The PDK used here is IHP SG13G2 with a modified .lib file: the timing, capacitance and power values were changed, while the .lef, .gds and wire RC files are unchanged. All results below are for the modified .lib, and differ from what the original PDK gives.

<file path="src/rtl/mc_control.sv">
// Multicycle CPU control unit: sequences IF/ID/EXE/MEM/WB and decodes the
// latched instruction into ALU select and datapath enables.
//
// state | meaning
// IF    | fetch; waits on mem_ready, loads IR and PC+4 when it arrives
// ID    | decode; jumps and illegal encodings finish here
// EXE   | ALU operation; branches resolve and finish here
// MEM   | data access for lw/sw at the ALU address; waits on mem_ready
// WB    | register-file write from ALU result or memory data

module mc_control (
    input  logic       clock,
    input  logic       reset,
    input  logic [5:0] op,
    input  logic [5:0] func,
    input  logic       zero,
    input  logic       mem_ready,
    output logic [2:0] state,
    output logic       pcwrite,
    output logic [1:0] pcsource,
    output logic       irwrite,
    output logic       iord,
    output logic       wmem,
    output logic       wreg,
    output logic       m2reg,
    output logic       regrt,
    output logic       aluimm,
    output logic       sext,
    output logic       shift,
    output logic [3:0] aluc,
    output logic       illegal
);

    typedef enum logic [2:0] {
        S_IF  = 3'd0,
        S_ID  = 3'd1,
        S_EXE = 3'd2,
        S_MEM = 3'd3,
        S_WB  = 3'd4
    } state_t;

    localparam logic [3:0] ALU_ADD  = 4'b0000;
    localparam logic [3:0] ALU_SUB  = 4'b0100;
    localparam logic [3:0] ALU_AND  = 4'b0001;
    localparam logic [3:0] ALU_OR   = 4'b0101;
    localparam logic [3:0] ALU_XOR  = 4'b0010;
    localparam logic [3:0] ALU_LUI  = 4'b0110;
    localparam logic [3:0] ALU_SLL  = 4'b0011;
    localparam logic [3:0] ALU_SRL  = 4'b0111;
    localparam logic [3:0] ALU_SRA  = 4'b1111;
    localparam logic [3:0] ALU_HAMD = 4'b1011;

    state_t     r_state;
    state_t     w_next;
    logic       w_rtype;
    logic       w_legal;
    logic [3:0] w_aluc;
    logic       w_imm;
    logic       w_sext;
    logic       w_shift;
    logic       w_lw;
    logic       w_sw;
    logic       w_beq;
    logic       w_bne;
    logic       w_j;

    assign w_rtype = (op == 6'b000000);

    always_comb begin
        w_legal = 1'b1;
        w_aluc  = ALU_ADD;
        w_imm   = 1'b0;
        w_sext  = 1'b0;
        w_shift = 1'b0;
        w_lw    = 1'b0;
        w_sw    = 1'b0;
        w_beq   = 1'b0;
        w_bne   = 1'b0;
        w_j     = 1'b0;
        case (op)
            6'b000000: begin
                case (func)
                    6'b100000: w_aluc = ALU_ADD;
                    6'b100010: w_aluc = ALU_SUB;
                    6'b100100: w_aluc = ALU_AND;
                    6'b100101: w_aluc = ALU_OR;
                    6'b100110: w_aluc = ALU_XOR;
                    6'b000000: begin w_aluc = ALU_SLL; w_shift = 1'b1; end
                    6'b000010: begin w_aluc = ALU_SRL; w_shift = 1'b1; end
                    6'b000011: begin w_aluc = ALU_SRA; w_shift = 1'b1; end
                    6'b111111: w_aluc = ALU_HAMD;
                    default:   w_legal = 1'b0;
                endcase
            end
            6'b001000: begin w_aluc = ALU_ADD; w_imm = 1'b1; w_sext = 1'b1; end
            6'b001100: begin w_aluc = ALU_AND; w_imm = 1'b1; end
            6'b001101: begin w_aluc = ALU_OR;  w_imm = 1'b1; end
            6'b001110: begin w_aluc = ALU_XOR; w_imm = 1'b1; end
            6'b001111: begin w_aluc = ALU_LUI; w_imm = 1'b1; end
            6'b100011: begin w_aluc = ALU_ADD; w_imm = 1'b1; w_sext = 1'b1; w_lw = 1'b1; end
            6'b101011: begin w_aluc = ALU_ADD; w_imm = 1'b1; w_sext = 1'b1; w_sw = 1'b1; end
            6'b000100: begin w_aluc = ALU_SUB; w_beq = 1'b1; end
            6'b000101: begin w_aluc = ALU_SUB; w_bne = 1'b1; end
            6'b000010: w_j = 1'b1;
            default:   w_legal = 1'b0;
        endcase
    end

    always_comb begin
        w_next = S_IF;
        case (r_state)
            S_IF:    w_next = mem_ready ? S_ID : S_IF;
            S_ID:    w_next = (w_j || !w_legal) ? S_IF : S_EXE;
            S_EXE: begin
                if (w_beq || w_bne)    w_next = S_IF;
                else if (w_lw || w_sw) w_next = S_MEM;
                else                   w_next = S_WB;
            end
            S_MEM:   w_next = mem_ready ? (w_lw ? S_WB : S_IF) : S_MEM;
            S_WB:    w_next = S_IF;
            default: w_next = S_IF;
        endcase
    end

    always_ff @(posedge clock) begin
        if (reset) r_state <= S_IF;
        else       r_state <= w_next;
    end

    // Reset masks every output in the same cycle, so an abandoned access writes nothing.
    always_comb begin
        state    = reset ? 3'd0 : r_state;
        pcwrite  = 1'b0;
        pcsource = 2'b00;
        irwrite  = 1'b0;
        iord     = 1'b0;
        wmem     = 1'b0;
        wreg     = 1'b0;
        m2reg    = 1'b0;
        regrt    = 1'b0;
        aluimm   = 1'b0;
        sext     = 1'b0;
        shift    = 1'b0;
        aluc     = 4'b0000;
        illegal  = 1'b0;
        if (!reset) begin
            case (r_state)
                S_IF: begin
                    irwrite = mem_ready;
                    pcwrite = mem_ready;
                end
                S_ID: begin
                    if (!w_legal) begin
                        illegal = 1'b1;
                    end else if (w_j) begin
                        pcwrite  = 1'b1;
                        pcsource = 2'b10;
                    end
                end
                S_EXE: begin
                    aluc   = w_aluc;
                    aluimm = w_imm;
                    sext   = w_sext;
                    shift  = w_shift;
                    if (w_beq) begin
                        pcwrite  = zero;
                        pcsource = 2'b01;
                    end else if (w_bne) begin
                        pcwrite  = ~zero;
                        pcsource = 2'b01;
                    end
                end
                S_MEM: begin
                    iord   = 1'b1;
                    aluc   = ALU_ADD;
                    aluimm = 1'b1;
                    sext   = 1'b1;
                    wmem   = w_sw;
                end
                S_WB: begin
                    wreg  = 1'b1;
                    m2reg = w_lw;
                    regrt = ~w_rtype;
                end
                default: ;
            endcase
        end
    end

endmodule

</file>
<file path="config.mk">
export PLATFORM = ihp-sg13g2
export DESIGN_NAME = mc_control
export DESIGN_NICKNAME = d
export VERILOG_FILES = /design/src/rtl/mc_control.sv
export SDC_FILE = /design/constraint.sdc
export NUM_CORES = 1
export LEC_CHECK = 0
export ABC_AREA = 0
export BUFFER_PORTS_ARGS = -buffer_cell sg13g2_buf_2
export CELL_PAD_IN_SITES_DETAIL_PLACEMENT = 1
export CELL_PAD_IN_SITES_GLOBAL_PLACEMENT = 2
export CORE_MARGIN = 24
export CORE_UTILIZATION = 25
export DETAILED_ROUTE_END_ITERATION = 12
export GPL_TIMING_DRIVEN = 0
export LIB_FILES = /design/modified/sg13g2_stdcell_typ_1p20V_25C.lib
export PLACE_DENSITY_LB_ADDON = 0.1
export SLEW_MARGIN = 20
export SYNTH_ARGS = -nofsm -noshare
export SYNTH_HDL_FRONTEND = slang
export SYNTH_SLANG_ARGS = --single-unit
</file>
<file path="constraint.sdc">
create_clock -name clock -period 2.2 [get_ports clock]
set_clock_uncertainty 0.1 [all_clocks]
set_input_delay 0.22 -clock clock [delete_from_list [all_inputs] [get_ports clock]]
set_output_delay 0.22 -clock clock [all_outputs]
set_load 0.02 [all_outputs]
</file>
<file path="ihp-sg13g2_excerpts/config.mk">
# Excerpt of ihp-sg13g2/config.mk
# The design's config.mk overrides what is set with ?=.
export DONT_USE_CELLS += \
sg13g2_lgcp_1 \
sg13g2_sighold \
sg13g2_slgcp_1 \
sg13g2_dfrbp_2
export MIN_ROUTING_LAYER    ?= Metal2
export MAX_ROUTING_LAYER    ?= Metal5
</file>
<file path="ihp-sg13g2_excerpts/tech.lef">
# Excerpt of ihp-sg13g2/lef/sg13g2_tech.lef
LAYER Metal2
  TYPE ROUTING ;
  DIRECTION VERTICAL ;
  PITCH 0.48 ;
  WIDTH 0.20 ;
END Metal2
LAYER Metal3
  TYPE ROUTING ;
  DIRECTION HORIZONTAL ;
  PITCH 0.42 ;
  WIDTH 0.20 ;
END Metal3
LAYER Metal4
  TYPE ROUTING ;
  DIRECTION VERTICAL ;
  PITCH 0.48 ;
  WIDTH 0.20 ;
END Metal4
LAYER Metal5
  TYPE ROUTING ;
  DIRECTION HORIZONTAL ;
  PITCH 0.42 ;
  WIDTH 0.20 ;
END Metal5
# Excerpt of ihp-sg13g2/lef/sg13g2_stdcell.lef
SITE CoreSite
  CLASS CORE ;
  SIZE 0.48 BY 3.78 ;
END CoreSite
</file>
<file path="ihp-sg13g2_excerpts/setRC.tcl">
# Excerpt of ihp-sg13g2/setRC.tcl
# kohm/um and pF/um, for estimates until the routed wires are extracted.
set_layer_rc -layer Metal2 -resistance 2.53519E-03 -capacitance 1.69121E-04
set_layer_rc -layer Metal3 -resistance 1.54329E-03 -capacitance 1.82832E-04
set_layer_rc -layer Metal4 -resistance 6.31424E-04 -capacitance 1.66454E-04
set_layer_rc -layer Metal5 -resistance 6.84051E-04 -capacitance 8.57431E-05
set_wire_rc -signal -resistance 2.07259E-03 -capacitance 1.73072E-04
set_wire_rc -clock -resistance 2.48603E-03 -capacitance 1.44812E-04
</file>
<file path="ihp-sg13g2_excerpts/modified/cells.lib">
/* Modified .lib (not the original IHP SG13G2 values) */
/* Excerpt of the modified library that the flow read. Cells: for some kinds of gate, the type with
   the most instances after synthesis of the first run. It also covers part of the worst setup path
   after layout of the first run. Some of that path's arcs have their delay table, with only the
   index points near the path's slews and loads. Further tables are examples, with their first few
   index points only. Everything else is left out. */
/* /design/modified/sg13g2_stdcell_typ_1p20V_25C.lib (modified) */
library (sg13g2_stdcell_typ_1p20V_25C) {
  delay_model : table_lookup;
  capacitive_load_unit (1,pf);
  leakage_power_unit : "1pW";
  time_unit : "1ns";
  voltage_unit : "1V";
  nom_voltage : 1.2;
  power_lut_template (POWER_7x7ds1) {
    variable_1 : input_transition_time;
    variable_2 : total_output_net_capacitance;
  }
  lu_table_template (TIMING_DELAY_7x7ds1) {
    variable_1 : input_net_transition;
    variable_2 : total_output_net_capacitance;
  }
  power_lut_template (passive_POWER_7x1ds1) {
    variable_1 : input_transition_time;
  }
  cell (sg13g2_a21oi_1) {
    area : 9.072;
    cell_leakage_power : 177.439;
    pin (Y) {
      direction : "output";
      function : "!((A1*A2)+B1)";
      timing () {
        related_pin : "A1";
        timing_sense : negative_unate;
        timing_type : combinational;
        cell_rise (TIMING_DELAY_7x7ds1) {
          index_1 ("0.0186, 0.0966");
          index_2 ("0.001, 0.0234, 0.039");
          values ( \
            "0.0581686, 0.221592, 0.333233", \
            "0.0900833, 0.261841, 0.374008" \
          );
        }
      }
    }
    pin (A1) {
      direction : "input";
      capacitance : 0.00352629;
    }
    pin (A2) {
      direction : "input";
      capacitance : 0.0035679;
    }
    pin (B1) {
      direction : "input";
      capacitance : 0.0033676;
    }
  }
  cell (sg13g2_and3_1) {
    area : 12.7008;
    cell_leakage_power : 252.259;
    pin (X) {
      direction : "output";
      function : "(A*B*C)";
    }
    pin (A) {
      direction : "input";
      capacitance : 0.00349929;
    }
    pin (B) {
      direction : "input";
      capacitance : 0.00346989;
    }
    pin (C) {
      direction : "input";
      capacitance : 0.00348102;
    }
  }
  cell (sg13g2_and3_2) {
    area : 12.7008;
    pin (X) {
      direction : "output";
      function : "(A*B*C)";
      timing () {
        related_pin : "C";
        timing_sense : positive_unate;
        timing_type : combinational;
        cell_rise (TIMING_DELAY_7x7ds1) {
          index_1 ("0.174, 0.3294");
          index_2 ("0.001, 0.0468, 0.078");
          values ( \
            "0.241966, 0.364951, 0.427006", \
            "0.291093, 0.418709, 0.481348" \
          );
        }
      }
    }
    pin (A) {
      direction : "input";
      capacitance : 0.00352515;
    }
    pin (B) {
      direction : "input";
      capacitance : 0.00348306;
    }
    pin (C) {
      direction : "input";
      capacitance : 0.00348842;
    }
  }
  cell (sg13g2_buf_1) {
    area : 7.2576;
    pin (X) {
      direction : "output";
      function : "A";
      timing () {
        related_pin : "A";
        timing_sense : positive_unate;
        timing_type : combinational;
        cell_fall (TIMING_DELAY_7x7ds1) {
          index_1 ("0.0186, 0.0966");
          index_2 ("0.0234, 0.039, 0.0648");
          values ( \
            "0.103575, 0.137063, 0.192161", \
            "0.136451, 0.170002, 0.225144" \
          );
        }
      }
    }
    pin (A) {
      direction : "input";
      capacitance : 0.00334982;
    }
  }
  cell (sg13g2_buf_2) {
    area : 9.072;
    pin (X) {
      direction : "output";
      function : "A";
      timing () {
        related_pin : "A";
        timing_sense : positive_unate;
        timing_type : combinational;
        cell_rise (TIMING_DELAY_7x7ds1) {
          index_1 ("0.0186, 0.0966, 0.174");
          index_2 ("0.001, 0.0468");
          values ( \
            "0.0538256, 0.121154", \
            "0.0897681, 0.158134", \
            "0.113024, 0.182812" \
          );
        }
      }
    }
    pin (A) {
      direction : "input";
      capacitance : 0.0038765;
    }
  }
  cell (sg13g2_dfrbpq_1) {
    area : 48.9888;
    cell_leakage_power : 990.401;
    pin (Q) {
      direction : "output";
      function : "IQ";
      timing () {
        related_pin : "CLK";
        timing_sense : non_unate;
        timing_type : rising_edge;
        cell_rise (TIMING_DELAY_7x7ds1) {
          index_1 ("0.0186, 0.0966, 0.174");
          index_2 ("0.001, 0.0234");
          values ( \
            "0.139118, 0.197185", \
            "0.172556, 0.231135", \
            "0.195401, 0.253873" \
          );
        }
      }
    }
    pin (CLK) {
      direction : "input";
      capacitance : 0.00315744;
      internal_power () {
        rise_power (passive_POWER_7x1ds1) {
          index_1 ("0.0186, 0.0966, 0.174");
          values ( \
            "0.0127038, 0.0122596, 0.0122899" \
          );
        }
      }
    }
    pin (D) {
      direction : "input";
      capacitance : 0.00161837;
    }
    pin (RESET_B) {
      direction : "input";
      capacitance : 0.00579879;
    }
    ff (IQ,IQN) {
      clear : "RESET_B'";
      clocked_on : "CLK";
      next_state : "D";
    }
  }
  cell (sg13g2_inv_1) {
    area : 5.4432;
    cell_leakage_power : 88.8345;
    pin (Y) {
      direction : "output";
      function : "!(A)";
      timing () {
        related_pin : "A";
        timing_sense : negative_unate;
        timing_type : combinational;
        cell_rise (TIMING_DELAY_7x7ds1) {
          index_1 ("0.0186, 0.0966, 0.174");
          index_2 ("0.001, 0.0234, 0.039");
          values ( \
            "0.0337261, 0.139231, 0.210145", \
            "0.0653268, 0.208902, 0.282641", \
            "0.0811133, 0.264089, 0.346429" \
          );
        }
      }
    }
    pin (A) {
      direction : "input";
      capacitance : 0.00381371;
    }
  }
  cell (sg13g2_mux2_2) {
    area : 19.9584;
    cell_leakage_power : 402.08;
    pin (X) {
      direction : "output";
      function : "(!S*A0)+(S*A1)";
      timing () {
        related_pin : "A0";
        timing_sense : positive_unate;
        timing_type : combinational;
        cell_rise (TIMING_DELAY_7x7ds1) {
          index_1 ("0.0186, 0.0966, 0.174");
          index_2 ("0.001, 0.0468");
          values ( \
            "0.105313, 0.196282", \
            "0.149396, 0.240888", \
            "0.181421, 0.274834" \
          );
        }
      }
    }
    pin (A0) {
      direction : "input";
      capacitance : 0.0029384;
    }
    pin (A1) {
      direction : "input";
      capacitance : 0.00304779;
    }
    pin (S) {
      direction : "input";
      capacitance : 0.00534471;
    }
  }
  cell (sg13g2_nand2_1) {
    area : 7.2576;
    cell_leakage_power : 156.804;
    pin (Y) {
      direction : "output";
      function : "!(A*B)";
      timing () {
        related_pin : "A";
        timing_sense : negative_unate;
        timing_type : combinational;
        cell_fall (TIMING_DELAY_7x7ds1) {
          index_1 ("0.0966, 0.174");
          index_2 ("0.001, 0.0234, 0.039");
          values ( \
            "0.0889244, 0.278206, 0.386697", \
            "0.110498, 0.338013, 0.453919" \
          );
        }
      }
    }
    pin (A) {
      direction : "input";
      capacitance : 0.00435775;
    }
    pin (B) {
      direction : "input";
      capacitance : 0.00449696;
    }
  }
  cell (sg13g2_nor2_1) {
    area : 7.2576;
    cell_leakage_power : 109.459;
    pin (Y) {
      direction : "output";
      function : "!(A+B)";
      internal_power () {
        related_pin : "B";
        rise_power (POWER_7x7ds1) {
          index_1 ("0.0186, 0.0966");
          index_2 ("0.001, 0.0234");
          values ( \
            "0.00231879, 0.0027525", \
            "0.0022322, 0.00248956" \
          );
        }
      }
    }
    pin (A) {
      direction : "input";
      capacitance : 0.00471305;
    }
    pin (B) {
      direction : "input";
      capacitance : 0.00452454;
    }
  }
  cell (sg13g2_nor3_1) {
    area : 9.072;
    pin (Y) {
      direction : "output";
      function : "!(A+B+C)";
      timing () {
        related_pin : "C";
        timing_sense : negative_unate;
        timing_type : combinational;
        cell_rise (TIMING_DELAY_7x7ds1) {
          index_1 ("0.0186, 0.0966");
          index_2 ("0.001, 0.0234");
          values ( \
            "0.0500227, 0.232872", \
            "0.0727345, 0.259641" \
          );
        }
      }
    }
    pin (A) {
      direction : "input";
      capacitance : 0.00466702;
    }
    pin (B) {
      direction : "input";
      capacitance : 0.0046845;
    }
    pin (C) {
      direction : "input";
      capacitance : 0.00449308;
    }
  }
  cell (sg13g2_o21ai_1) {
    area : 9.072;
    cell_leakage_power : 174.763;
    pin (Y) {
      direction : "output";
      function : "!((A1+A2)*B1)";
      timing () {
        related_pin : "A2";
        timing_sense : negative_unate;
        timing_type : combinational;
        cell_rise (TIMING_DELAY_7x7ds1) {
          index_1 ("0.0966, 0.174, 0.3294");
          index_2 ("0.001, 0.0234");
          values ( \
            "0.130088, 0.372948", \
            "0.160642, 0.424457", \
            "0.204722, 0.520208" \
          );
        }
      }
      internal_power () {
        related_pin : "B1";
        rise_power (POWER_7x7ds1) {
          index_1 ("0.0186, 0.0966, 0.174");
          index_2 ("0.001, 0.0234, 0.039");
          values ( \
            "0.00167436, 0.0021821, 0.00217457", \
            "0.00152273, 0.00194875, 0.00198728", \
            "0.00166932, 0.00180573, 0.00194054" \
          );
        }
      }
    }
    pin (A1) {
      direction : "input";
      capacitance : 0.00418072;
    }
    pin (A2) {
      direction : "input";
      capacitance : 0.00414234;
    }
    pin (B1) {
      direction : "input";
      capacitance : 0.00397994;
    }
  }
  cell (sg13g2_or2_1) {
    area : 9.072;
    pin (X) {
      direction : "output";
      function : "(A+B)";
      timing () {
        related_pin : "A";
        timing_sense : positive_unate;
        timing_type : combinational;
        cell_fall (TIMING_DELAY_7x7ds1) {
          index_1 ("0.0186, 0.0966, 0.174");
          index_2 ("0.001, 0.0234, 0.039");
          values ( \
            "0.10571, 0.179409, 0.220481", \
            "0.13918, 0.213816, 0.254925", \
            "0.162558, 0.239113, 0.280537" \
          );
        }
      }
    }
    pin (A) {
      direction : "input";
      capacitance : 0.00357969;
    }
    pin (B) {
      direction : "input";
      capacitance : 0.00333082;
    }
  }
  cell (sg13g2_or4_1) {
    area : 14.5152;
    cell_leakage_power : 137.761;
    pin (X) {
      direction : "output";
      function : "(A+B+C+D)";
    }
    pin (A) {
      direction : "input";
      capacitance : 0.00375238;
    }
    pin (B) {
      direction : "input";
      capacitance : 0.00362087;
    }
    pin (C) {
      direction : "input";
      capacitance : 0.00357337;
    }
    pin (D) {
      direction : "input";
      capacitance : 0.00345432;
    }
  }
  cell (sg13g2_tiehi) {
    area : 7.2576;
    cell_leakage_power : 112.648;
    pin (L_HI) {
      direction : "output";
      function : "1";
    }
  }
  cell (sg13g2_xor2_1) {
    area : 14.5152;
    cell_leakage_power : 356.697;
    pin (X) {
      direction : "output";
      function : "(A^B)";
      timing () {
        related_pin : "A";
        timing_sense : non_unate;
        timing_type : combinational;
        cell_rise (TIMING_DELAY_7x7ds1) {
          index_1 ("0.0186, 0.0966");
          index_2 ("0.001, 0.0234, 0.039");
          values ( \
            "0.0557899, 0.181134, 0.266981", \
            "0.0829726, 0.212579, 0.298706" \
          );
        }
      }
    }
    pin (A) {
      direction : "input";
      capacitance : 0.00689432;
    }
    pin (B) {
      direction : "input";
      capacitance : 0.00616273;
    }
  }
}
</file>
# results with the modified .lib
* Cells and area after synthesis of the first run, for the excerpt's cell types
** Cells by type
- o21ai_1 :: number 11, area of all instances 99.8 sq um
- nor2_1 :: number 11, area of all instances 79.8 sq um
- nand2_1 :: number 9, area of all instances 65.3 sq um
- inv_1 :: number 8, area of all instances 43.5 sq um
- nor3_1 :: number 6, area of all instances 54.4 sq um
- a21oi_1 :: number 5, area of all instances 45.4 sq um
- dfrbpq_1 :: number 3, area of all instances 147.0 sq um
- and3_1 :: number 3, area of all instances 38.1 sq um
- or4_1 :: number 2, area of all instances 29.0 sq um
- or2_1 :: number 2, area of all instances 18.1 sq um
- mux2_2 :: number 1, area of all instances 20.0 sq um
- xor2_1 :: number 1, area of all instances 14.5 sq um
- tiehi :: number 1, area of all instances 7.3 sq um
- types not in the excerpt (14) :: number 37, area of all instances 388.2 sq um
- total :: number 100, area of all instances 1050.4 sq um

* Slew, load and delay along the final worst setup path of the first run
Extracted parasitics: loads include the wires, and delays are computed at the effective capacitance, not at the whole load.
** Start of the path
- Kind :: in2out
- Input arrival :: 0.2200 ns
** Arc by arc
- buf_2 :: arc A->X, edge in and out fall->fall, input wire delay 0.0001 ns, input transition 0.0001 ns, fanout 2, load 0.0126 pF, cell delay 0.0652 ns
- buf_1 :: arc A->X, edge in and out fall->fall, input wire delay 0.0001 ns, input transition 0.0298 ns, fanout 8, load 0.0406 pF, cell delay 0.1450 ns
- or2_1 :: arc A->X, edge in and out fall->fall, input wire delay 0.0003 ns, input transition 0.1252 ns, fanout 2, load 0.0130 pF, cell delay 0.1882 ns
- nor3_1 :: arc C->Y, edge in and out fall->rise, input wire delay 0.0001 ns, input transition 0.0652 ns, fanout 3, load 0.0179 pF, cell delay 0.2032 ns
- and3_2 :: arc C->X, edge in and out rise->rise, input wire delay 0.0002 ns, input transition 0.2307 ns, fanout 4, load 0.0241 pF, cell delay 0.3224 ns
- nand2_1 :: arc A->Y, edge in and out rise->fall, input wire delay 0.0005 ns, input transition 0.1079 ns, fanout 2, load 0.0127 pF, cell delay 0.1937 ns
- o21ai_1 :: arc A2->Y, edge in and out fall->rise, input wire delay 0.0000 ns, input transition 0.1595 ns, fanout 1, load 0.0060 pF, cell delay 0.2131 ns
- buf_2 :: arc A->X, edge in and out rise->rise, input wire delay 0.0001 ns, input transition 0.1654 ns, fanout 1, load 0.0241 pF, cell delay 0.1453 ns
** At the end point
- Arrival time :: 1.6980 ns
- Data required time :: 1.8800 ns
- Slack :: 0.1820 ns

# results with the modified .lib
==> qor.yml, run 1 <==
outcome: "complete, no violations"
final.fill_count: 329
critPathSlowestCell: "and3_2"
power_switching_mw: 0.0607
top_regs: "r_state (3)"
drive_gt1_share_pct: 30.3
cts_buffers: 3
ios: 36
fin_crit_ns: 2.02
internal_power_mw: 0.150
synth_top_cell_area_share_pct: 14.0
numClockSinks: 3
drv_slew: 0
die_w_um: 113
gp_congestion: 0.534
area_delta_synth_final_pct: 36.6
period_share_pct: 91.7
p_leak_nw: 272
antenna_found_initial: 0
grt_pass1_vias: 866
min-delay-path-class: "in -> reg"
netlist_instances: 100
swShare_pct: 28.8
ys_seq_area_share_pct: 14.0
wl_per_cell_um: 26.0
power_density_mw_per_mm2: 147
clkPwrFrac_pct: 26.0
netlist_top_cells_area: "dfrbpq_1 (14%), o21ai_1 (9.5%), nor2b_1 (7.8%)"
ys_ff_latch: 3
vias: 837
final_util_pct: 36.6
drtAntennaViolNets: 0
max_freq_mhz: 496
num_rows: 16
synthesis.area_mm2: 0.00105
yosys_warnings: 1
cts_root_buf: "buf_2"
path_class: "in -> out"
cp-start-kind: "input port"
grt_usage_pct: 4.03
worst_slew_pin_slew_ns: 0.541
path_cells: "buf_2 -> buf_1 -> or2_1 -> nor3_1 -> and3_2 -> nand2_1 -> o21ai_1 -> buf_2"
endpoint_kind: "output port"
finalSetupTns_ns: 0
cts_setup_buffers: 0
drt_wl_total_um: 3690
die_h_um: 113
setup_viol: 0
cap_violations: 0
grt_overflow: 0
antenna_cells: 0
grt_setup_unrepaired: "false"
metal3WireLength_um: 1730
cp_common_cell: "buf_2"
cts.hold.buffers_added: 0
grt_max_degree: 9
cp.required_ns: 1.88
p_seq_share_pct: 42.3
regMostFlops: "r_state"
synth.largest_area_cell: "dfrbpq_1"
start_util_pct: 26.8
synth-main-ff-cell: "dfrbpq_1"
drv_fanout: 0
htreeDepth: 1
ys_types: 27
drt-initial-drc-count: 64
avgViaCountPerCell: 5.89
max_slew_margin_pct: 78.4
cts_tree: "built"
dp.final_hpwl_um: 3120
combinationalPowerShare_pct: 31.7
finalHoldViolCount: 0
coreArea_mm2: 0.00392
drt-pass1-iter-count: 4
post_cts_resized: 0
fin_nets: 159
r2r_slack_ns: 0.80
slowest_delay_ns: 0.32
taps: 0
dp_slack_ns: 0.112
worstPathMaxFanout: 8
portBuffers: 35
wl_metal2_um: 1920
cts.path.max_buffers: 2
clkLatencyLatePin_ns: 0.13
grt_pass1_wl_um: 5760
largest_reg_flops: 3
setup_slack_ns: 0.182
dieArea_mm2: 0.0127
ir_worst_vdd_v: 0.000482
yosys-top-cells-count: "nor2_1 (11), o21ai_1 (11), nand2_1 (9), nor2b_1 (9), inv_1 (8)"
wl_metal4_um: 46
drc: 0
syn_area_per_cell_um2: 10.5
worstPathArrival_ns: 1.70
clkTransAtPathRegs_ns: 0.03
-- critical path: cells and delay by family --
family	cells	cell delay, ns
AOI/OAI and AO/OA	1	0.21
and+or+nand+nor	4	0.90
buffers and inverters	3	0.36
-- power by group through the flow --
stage	registers, mW	logic [mW]	clock network (mW)
2_1_floorplan	0.0892	0.0327	0
3_3_place_gp	0.0897	0.0643	0
3_5_place_dp	0.0897	0.0662	0
4_1_cts	0.0889	0.0665	0.0559
5_1_grt	0.0893	0.0735	0.0589
6_report	0.0891	0.0668	0.0549
-- cells by family (layout without fill, tap and decap cells) --
family / count (synthesis) / count (layout) / share of synthesized area, %
AOI/OAI and AO/OA: 21 / 21 / 19.5
xor gates and xnor gates: 1 / 1 / 1.38
buffers and inverters: 8 / 48 / 4.15
DFF: 3 / 3 / 14.0
muxes: 1 / 1 / 1.90
other: 1 / 3 / 0.691
and+or+nand+nor: 65 / 65 / 58.4
-- cell usage in the layout (no fill, tap or decap), drive strengths merged, types with 4 or more instances in the layout --
master	netlist	routed
buf	0	40
inv	8	8
nor2	12	12
nand2	9	9
nor4	4	4
o21ai	11	11
nor3	6	6
nor2b	9	9
a21oi	5	5
nand2b	5	5
-- routing by layer --
| layer | up-vias | part of all wire [%] | track usage (%) |
|---|---|---|---|
| Metal4 | 0 | 1.2 | 0 |
| Metal3 | 10 | 47 | 6.18 |
| Metal1 | 437 | - | - |
| Metal2 | 390 | 52 | 10.4 |
| Metal5 | - | 0 | 0 |
-- cell type report --
type / count / area (um2) / area share (%)
multi-input combinational: 88 / 864 / 60.2
inverter: 8 / 43.5 / 3.03
clock buffer: 4 / 34.5 / 2.40
tie: 3 / 21.8 / 1.52
sequential: 3 / 147 / 10.2
timing repair buffer: 36 / 325 / 22.6
-- metrics by stage --
| stage | hold slack [ns] | power, mW | instance area (um2) | instances |
|---|---|---|---|---|
| 2_1_floorplan | 0.276 | 0.122 | 1070 | 102 |
| 3_3_place_gp | 0.368 | 0.154 | 1380 | 137 |
| 3_5_place_dp | 0.364 | 0.156 | 1390 | 138 |
| 4_1_cts | 0.283 | 0.211 | 1420 | 142 |
| 5_1_grt | 0.327 | 0.222 | 1440 | 142 |
| 6_report | 0.280 | 0.211 | 1440 | 142 |
-- final timing paths --
check,startpoint,end,cells past startpoint
worst max-delay path,op[1],aluc[2],8
worst min-delay path,mem_ready,r_state[2],3
worst max register to register,r_state[0],r_state[1],4
worst min register to register,r_state[1],r_state[1],3
(Power assumes the default switching activity.)
==> inputs of run 2 (changes only) <==
PLACE_DENSITY = 0.81   (was unset)
PLACE_DENSITY_LB_ADDON = unset   (was 0.1)
REMOVE_ABC_BUFFERS = 1   (was unset)
# results with the modified .lib
==> run 2 against run 1 <==
  * Routed wire length rose by 2.4%
  * Sequential power barely moved
  * Clock power decreased by 0.7%
  * Die area unchanged
  * Count of clock-buffer cells in the layout stayed put
  * Setup slack improved by 0.10 ns
  * Sequential share of layout area down 0.052 points
  * Via count rose by 0.84%
  * Utilization is 0.19 points higher
  * Cell count unchanged
  * First-iteration DRC count shrank 28%
  * Combinational power increased by 0.7%
  * Critical path type unchanged
  * Largest power group unchanged
==> qor.yml, run 2 (synthesis gave the netlist of run 1 again) <==
path_class: "in -> out"
p_leak_nw: 267  # -1.6%
finalSetupTns_ns: 0  # unchanged
antenna_cells: 0  # unchanged
largest_reg_flops: 3  # unchanged
cts_buffers: 3  # unchanged
grt_usage_pct: 4.15  # +0.12 points
dieArea_mm2: 0.0127  # unchanged
final_cell_mix: "buf_2 (39), nor2_1 (11), o21ai_1 (11)"
setup_viol: 0  # unchanged
ios: 36  # unchanged
max_slew_margin_pct: 76.8  # -1.7 points
gp_congestion: 0.554  # +3.8%
start_util_pct: 26.8  # unchanged
drt_wl_total_um: 3780  # +2.4%
top_regs: "r_state (3)"
avgViaCountPerCell: 5.94  # +0.84%
cts_setup_buffers: 0  # unchanged
worst_r2r_path_depth: 4  # unchanged
htreeDepth: 1  # unchanged
cts.path.max_buffers: 2  # unchanged
cap_violations: 0  # unchanged
area_delta_synth_final_pct: 37.3
finalHoldViolCount: 0  # unchanged
coreArea_mm2: 0.00392  # unchanged
cts_tree: "built"
power_density_mw_per_mm2: 146  # -0.36%
vias: 844  # +0.84%
cp-start-kind: "input port"
critPathSlowestCell: "and3_2"
drv_fanout: 0  # unchanged
drt-pass1-iter-count: 4  # unchanged
fin_crit_ns: 1.92  # -0.103 ns
ir_worst_vdd_v: 0.000266  # -45%
outcome: "complete, no violations"
max_freq_mhz: 522  # +5.4%
drive_gt1_share_pct: 31.7  # +1.4 points
reg2reg_from: "r_state[0]"
drc: 0  # unchanged
grt_setup_unrepaired: "false"
grt_overflow: 0  # unchanged
cp_common_cell: "buf_2"
path_cells: "buf_2 -> buf_2 -> or2_1 -> nor3_1 -> and3_2 -> nand2_1 -> o21ai_1 -> buf_2"
final.fill_count: 337  # +2.4%
holdCritStartpoint: "mem_ready"
num_rows: 16  # unchanged
layout_commonest_cell: "buf_2"
grt_pass1_vias: 900  # +3.9%
clkLatencyLatePin_ns: 0.13  # about the same
min-delay-path-class: "in -> reg"
period_share_pct: 87.0  # -4.7 points
taps: 0  # unchanged
dp.final_hpwl_um: 3170  # +1.6%
grt_pass1_wl_um: 5910  # +2.6%
fin_nets: 159  # unchanged
fin_total_pwr_mw: 0.211  # +0.14%
r2r_slack_ns: 0.75  # -0.05 ns
seq_area_um2: 147  # unchanged
multiInputGateArea_um2: 869  # +0.63%
min_path_cells: 3  # unchanged
wl_per_cell_um: 26.6  # +2.4%
regMostFlops: "r_state"
drt-initial-drc-count: 46  # -28%
worstPathMaxFanout: 8  # unchanged
drtAntennaViolNets: 0  # unchanged
r2r_end: "r_state[1]"
cts_root_buf: "buf_2"
cp.required_ns: 1.88  # about the same
worstPathArrival_ns: 1.60  # -0.10 ns
portBuffers: 35  # unchanged
clkTransAtPathRegs_ns: 0.03  # about the same
hold_end: "r_state[2]"
drv_slew: 0  # unchanged
worst_slew_pin_slew_ns: 0.583  # +0.0421 ns
die_w_um: 113  # unchanged
grt_max_degree: 9  # unchanged
endpoint_kind: "output port"
antenna_found_initial: 0  # unchanged
die_h_um: 113  # unchanged
numClockSinks: 3  # unchanged
slowest_delay_ns: 0.32  # about the same
[run 2: cell count changes in the layout (fill, tap and decap cells not counted)]
| cell | change |
|---|---|
| buf_1 | -1 |
| buf_2 | +1 |
| nand2b_1 | -1 |
| nand2b_2 | +1 |
[run 2: how the worst max path moves through the flow]
stage                     from  endpoint  depth (start not counted)
finish                   op[1]   aluc[2]                          8
global route             op[1]   aluc[2]                          8
CTS                 r_state[1]   aluc[0]                          6
detailed placement       reset   aluc[0]                          7
global placement         reset   aluc[0]                          7
floorplan           r_state[1]   aluc[0]                          5
[run 2: metal layers]
metal,track usage [%],wire length [um]
Metal3,7.16,1860
Metal2,9.72,1860
Metal5,0,0
Metal4,0,59
[run 2: repair_timing]
item / in CTS / in global routing
setup endpoints to repair: 0 / 4
hold endpoints to repair: 0 / 0
hold buffers: 0 / 0
resized for setup: 0 / 4
[run 2: final cells by class]
class | count | area share [%]
Timing Repair Buffer | 36 | 22.6
Clock buffer | 4 | 2.39
Tie cell | 3 | 1.51
Sequential cell | 3 | 10.2
Inverter | 8 | 3.02
Multi-Input combinational cell | 88 | 60.3
[run 2: critical path, delay by kind of cell]
family / cells / cell delay (ns)
AO/OA/AOI/OAI: 1 / 0.19
buffers and inverters: 3 / 0.33
AND/OR/NAND/NOR: 4 / 0.85
[run 2: power by group]
| group | internal (mW) | total (mW) | switching (mW) |
|---|---|---|---|
| Clock | 0.0355 | 0.0545 | 0.0188 |
| Combinational | 0.0277 | 0.0673 | 0.0396 |
| Sequential | 0.0868 | 0.0892 | 0.00234 |
| Total | 0.150 | 0.211 | 0.0607 |
[run 2: metrics by stage]
| stage | area, um2 | setup slack (ns) | std cells | hold WS, ns | utilization [%] |
|---|---|---|---|---|---|
| floorplan | 1070 | 0.313 | 102 | 0.276 | - |
| global placement | 1380 | 0.122 | 137 | 0.360 | 35.3 |
| detailed placement | 1390 | 0.0870 | 138 | 0.385 | 35.5 |
| CTS | 1420 | 0.0142 | 142 | 0.280 | 36.3 |
| global route | 1440 | 0.0907 | 142 | 0.290 | 36.8 |
| finish | 1440 | 0.285 | 142 | 0.285 | 36.8 |
==> inputs of run 3 (changes only) <==
MAX_ROUTING_LAYER = Metal4   (was unset)
RECOVER_POWER = 25   (was unset)
REMOVE_ABC_BUFFERS = unset   (was 1)
# results with the modified .lib
==> run 3 against run 2 <==
  * Global-route usage is 1.6 points higher
  * Total power shrank 0.17%
  * Critical path depth stayed put
  * Routed wire length up 0.24%
  * Sequential cell count stayed put
  * Cell count did not move
  * Die area did not move
  * Count of clock-buffer cells in the layout stayed put
  * Fmax down 0.57%
  * Critical endpoint unchanged
  * Combinational power about the same
  * Sequential share of layout area rose by 0.064 points
==> qor.yml, run 3 (synthesis gave the netlist of run 1 again) <==
drt_wl_total_um: 3790  # +0.24%
antenna_cells: 0  # unchanged
num_rows: 16  # unchanged
start_util_pct: 26.8  # unchanged
htreeDepth: 1  # unchanged
clkTransAtPathRegs_ns: 0.03  # about the same
endpoint_kind: "output port"
grt_max_degree: 9  # unchanged
metal3WireLength_um: 1840  # -1.5%
grt_pass1_vias: 910  # +1.1%
drc: 0  # unchanged
max_slew_margin_pct: 76.3  # -0.45 points
coreArea_mm2: 0.00392  # unchanged
taps: 0  # unchanged
setup_viol: 0  # unchanged
drv_fanout: 0  # unchanged
largest_reg_flops: 3  # unchanged
avgViaCountPerCell: 5.85  # -1.5%
die_w_um: 113  # unchanged
antenna_found_initial: 0  # unchanged
max_freq_mhz: 519  # -0.57%
cts_setup_buffers: 0  # unchanged
grt_usage_pct: 5.78  # +1.6 points
reg2reg_from: "r_state[0]"
r2r_slack_ns: 0.75  # about the same
cts_tree: "built"
crit_buf_inv: 3  # unchanged
worstSetupStartpoint: "op[1]"
cts_root_buf: "buf_2"
numClockSinks: 3  # unchanged
drv_slew: 0  # unchanged
slowest_delay_ns: 0.33  # about the same
p_leak_nw: 268  # about the same
dieArea_mm2: 0.0127  # unchanged
clkLatencyLatePin_ns: 0.13  # about the same
worst_slew_pin_slew_ns: 0.594  # +0.0113 ns
regMostFlops: "r_state"
period_share_pct: 87.5  # +0.50 points
worstPathArrival_ns: 1.61  # about the same
area_delta_synth_final_pct: 36.4
outcome: "complete, no violations"
cts.path.max_buffers: 2  # unchanged
die_h_um: 113  # unchanged
worst_r2r_path_depth: 4  # unchanged
holdCritStartpoint: "mem_ready"
cp-start-kind: "input port"
vias: 831  # -1.5%
fin_crit_ns: 1.93  # +0.0110 ns
ir_worst_vdd_v: 0.000266  # -0.10%
gp_congestion: 0.672  # +21%
cp.required_ns: 1.88  # about the same
finalHoldViolCount: 0  # unchanged
r2r_end: "r_state[1]"
post_cts_resized: 0  # unchanged
min-delay-path-class: "in -> reg"
path_cells: "buf_2 -> buf_2 -> or2_1 -> nor3_1 -> and3_2 -> nand2_1 -> o21ai_1 -> buf_2"
critPathSlowestCell: "and3_2"
ios: 36  # unchanged
power_density_mw_per_mm2: 147  # +0.46%
layout_commonest_cell: "buf_2"
path_class: "in -> out"
dp.final_hpwl_um: 3170  # unchanged
cts.hold.buffers_added: 0  # unchanged
wl_per_cell_um: 26.7  # +0.24%
fin_nets: 159  # unchanged
final.fill_count: 337  # unchanged
drt-pass1-iter-count: 4  # unchanged
cts_buffers: 3  # unchanged
wl_metal2_um: 1920  # +3.2%
cp_top_family: "simple AND/OR/NAND/NOR gates"
placed_area_mm2: 0.00139  # unchanged
grt_setup_unrepaired: "false"
wl_metal4_um: 36  # -39%
final_cell_mix: "buf_2 (34), nor2_1 (11), o21ai_1 (11)"
portBuffers: 35  # unchanged
drt-initial-drc-count: 53  # +15%
stdcell_area_mm2: 0.00143  # -0.63%
cap_violations: 0  # unchanged
worstPathMaxFanout: 8  # unchanged
top_regs: "r_state (3)"
drive_gt1_share_pct: 28.2  # -3.5 points
drtAntennaViolNets: 0  # unchanged
grt_pass1_wl_um: 5920  # +0.12%
min_path_cells: 3  # unchanged
finalSetupTns_ns: 0  # unchanged
hold_end: "r_state[2]"
cp_common_cell: "buf_2"
grt_overflow: 0  # unchanged
## run 3: changes by cell type in the layout (fill, tap and decap cells not counted)
cell and delta:
buf_1 +5, buf_2 -5
## run 3: worst reg2reg max path: stages (launching register included)
cell and delay (ns):
dfrbpq_1 0.27, inv_1 0.35, nor4_1 0.26, nand2_1 0.17, o21ai_1 0.16
## run 3: worst max path at each step
| stage | end | cells past startpoint |
|---|---|---|
| finish | aluc[2] | 8 |
| global route | aluc[2] | 8 |
| CTS | aluc[0] | 6 |
| detailed placement | aluc[0] | 7 |
| global placement | aluc[0] | 7 |
| floorplan | aluc[0] | 5 |
## run 3: power by group
group          total, mW  internal [mW]  switching, mW
combinational     0.0670         0.0275         0.0394
clock             0.0545         0.0355         0.0188
sequential        0.0892         0.0868        0.00234
## run 3: routing by layer
layer	vias to the layer above	part of all wire, %	GRT usage [%]
Metal5	-	0	-
Metal4	0	0.95	0
Metal3	12	48	7.13
Metal2	382	51	9.79
Metal1	437	-	-
## run 3: final cells by class
class | count | area (um2) | share of cell area (%)
clock buffers | 4 | 34.5 | 2.41
inverters | 8 | 43.5 | 3.04
multi-input cells | 88 | 869 | 60.6
flip-flops and latches | 3 | 147 | 10.3
tie cells | 3 | 21.8 | 1.52
repair buffers | 36 | 318 | 22.2
## run 3: stage by stage
| step | hold WS (ns) | total power [mW] | std cells | setup WS [ns] | utilization [%] |
|---|---|---|---|---|---|
| after global routing | 0.290 | 0.223 | 142 | 0.0906 | 36.6 |
| final | 0.286 | 0.211 | 142 | 0.274 | 36.6 |
| after global placement | 0.360 | 0.154 | 137 | 0.122 | 35.3 |
| after detailed placement | 0.385 | 0.156 | 138 | 0.0870 | 35.5 |
| after CTS | 0.280 | 0.211 | 142 | 0.0142 | 36.3 |
| after floorplan | 0.276 | 0.122 | 102 | 0.313 | - |
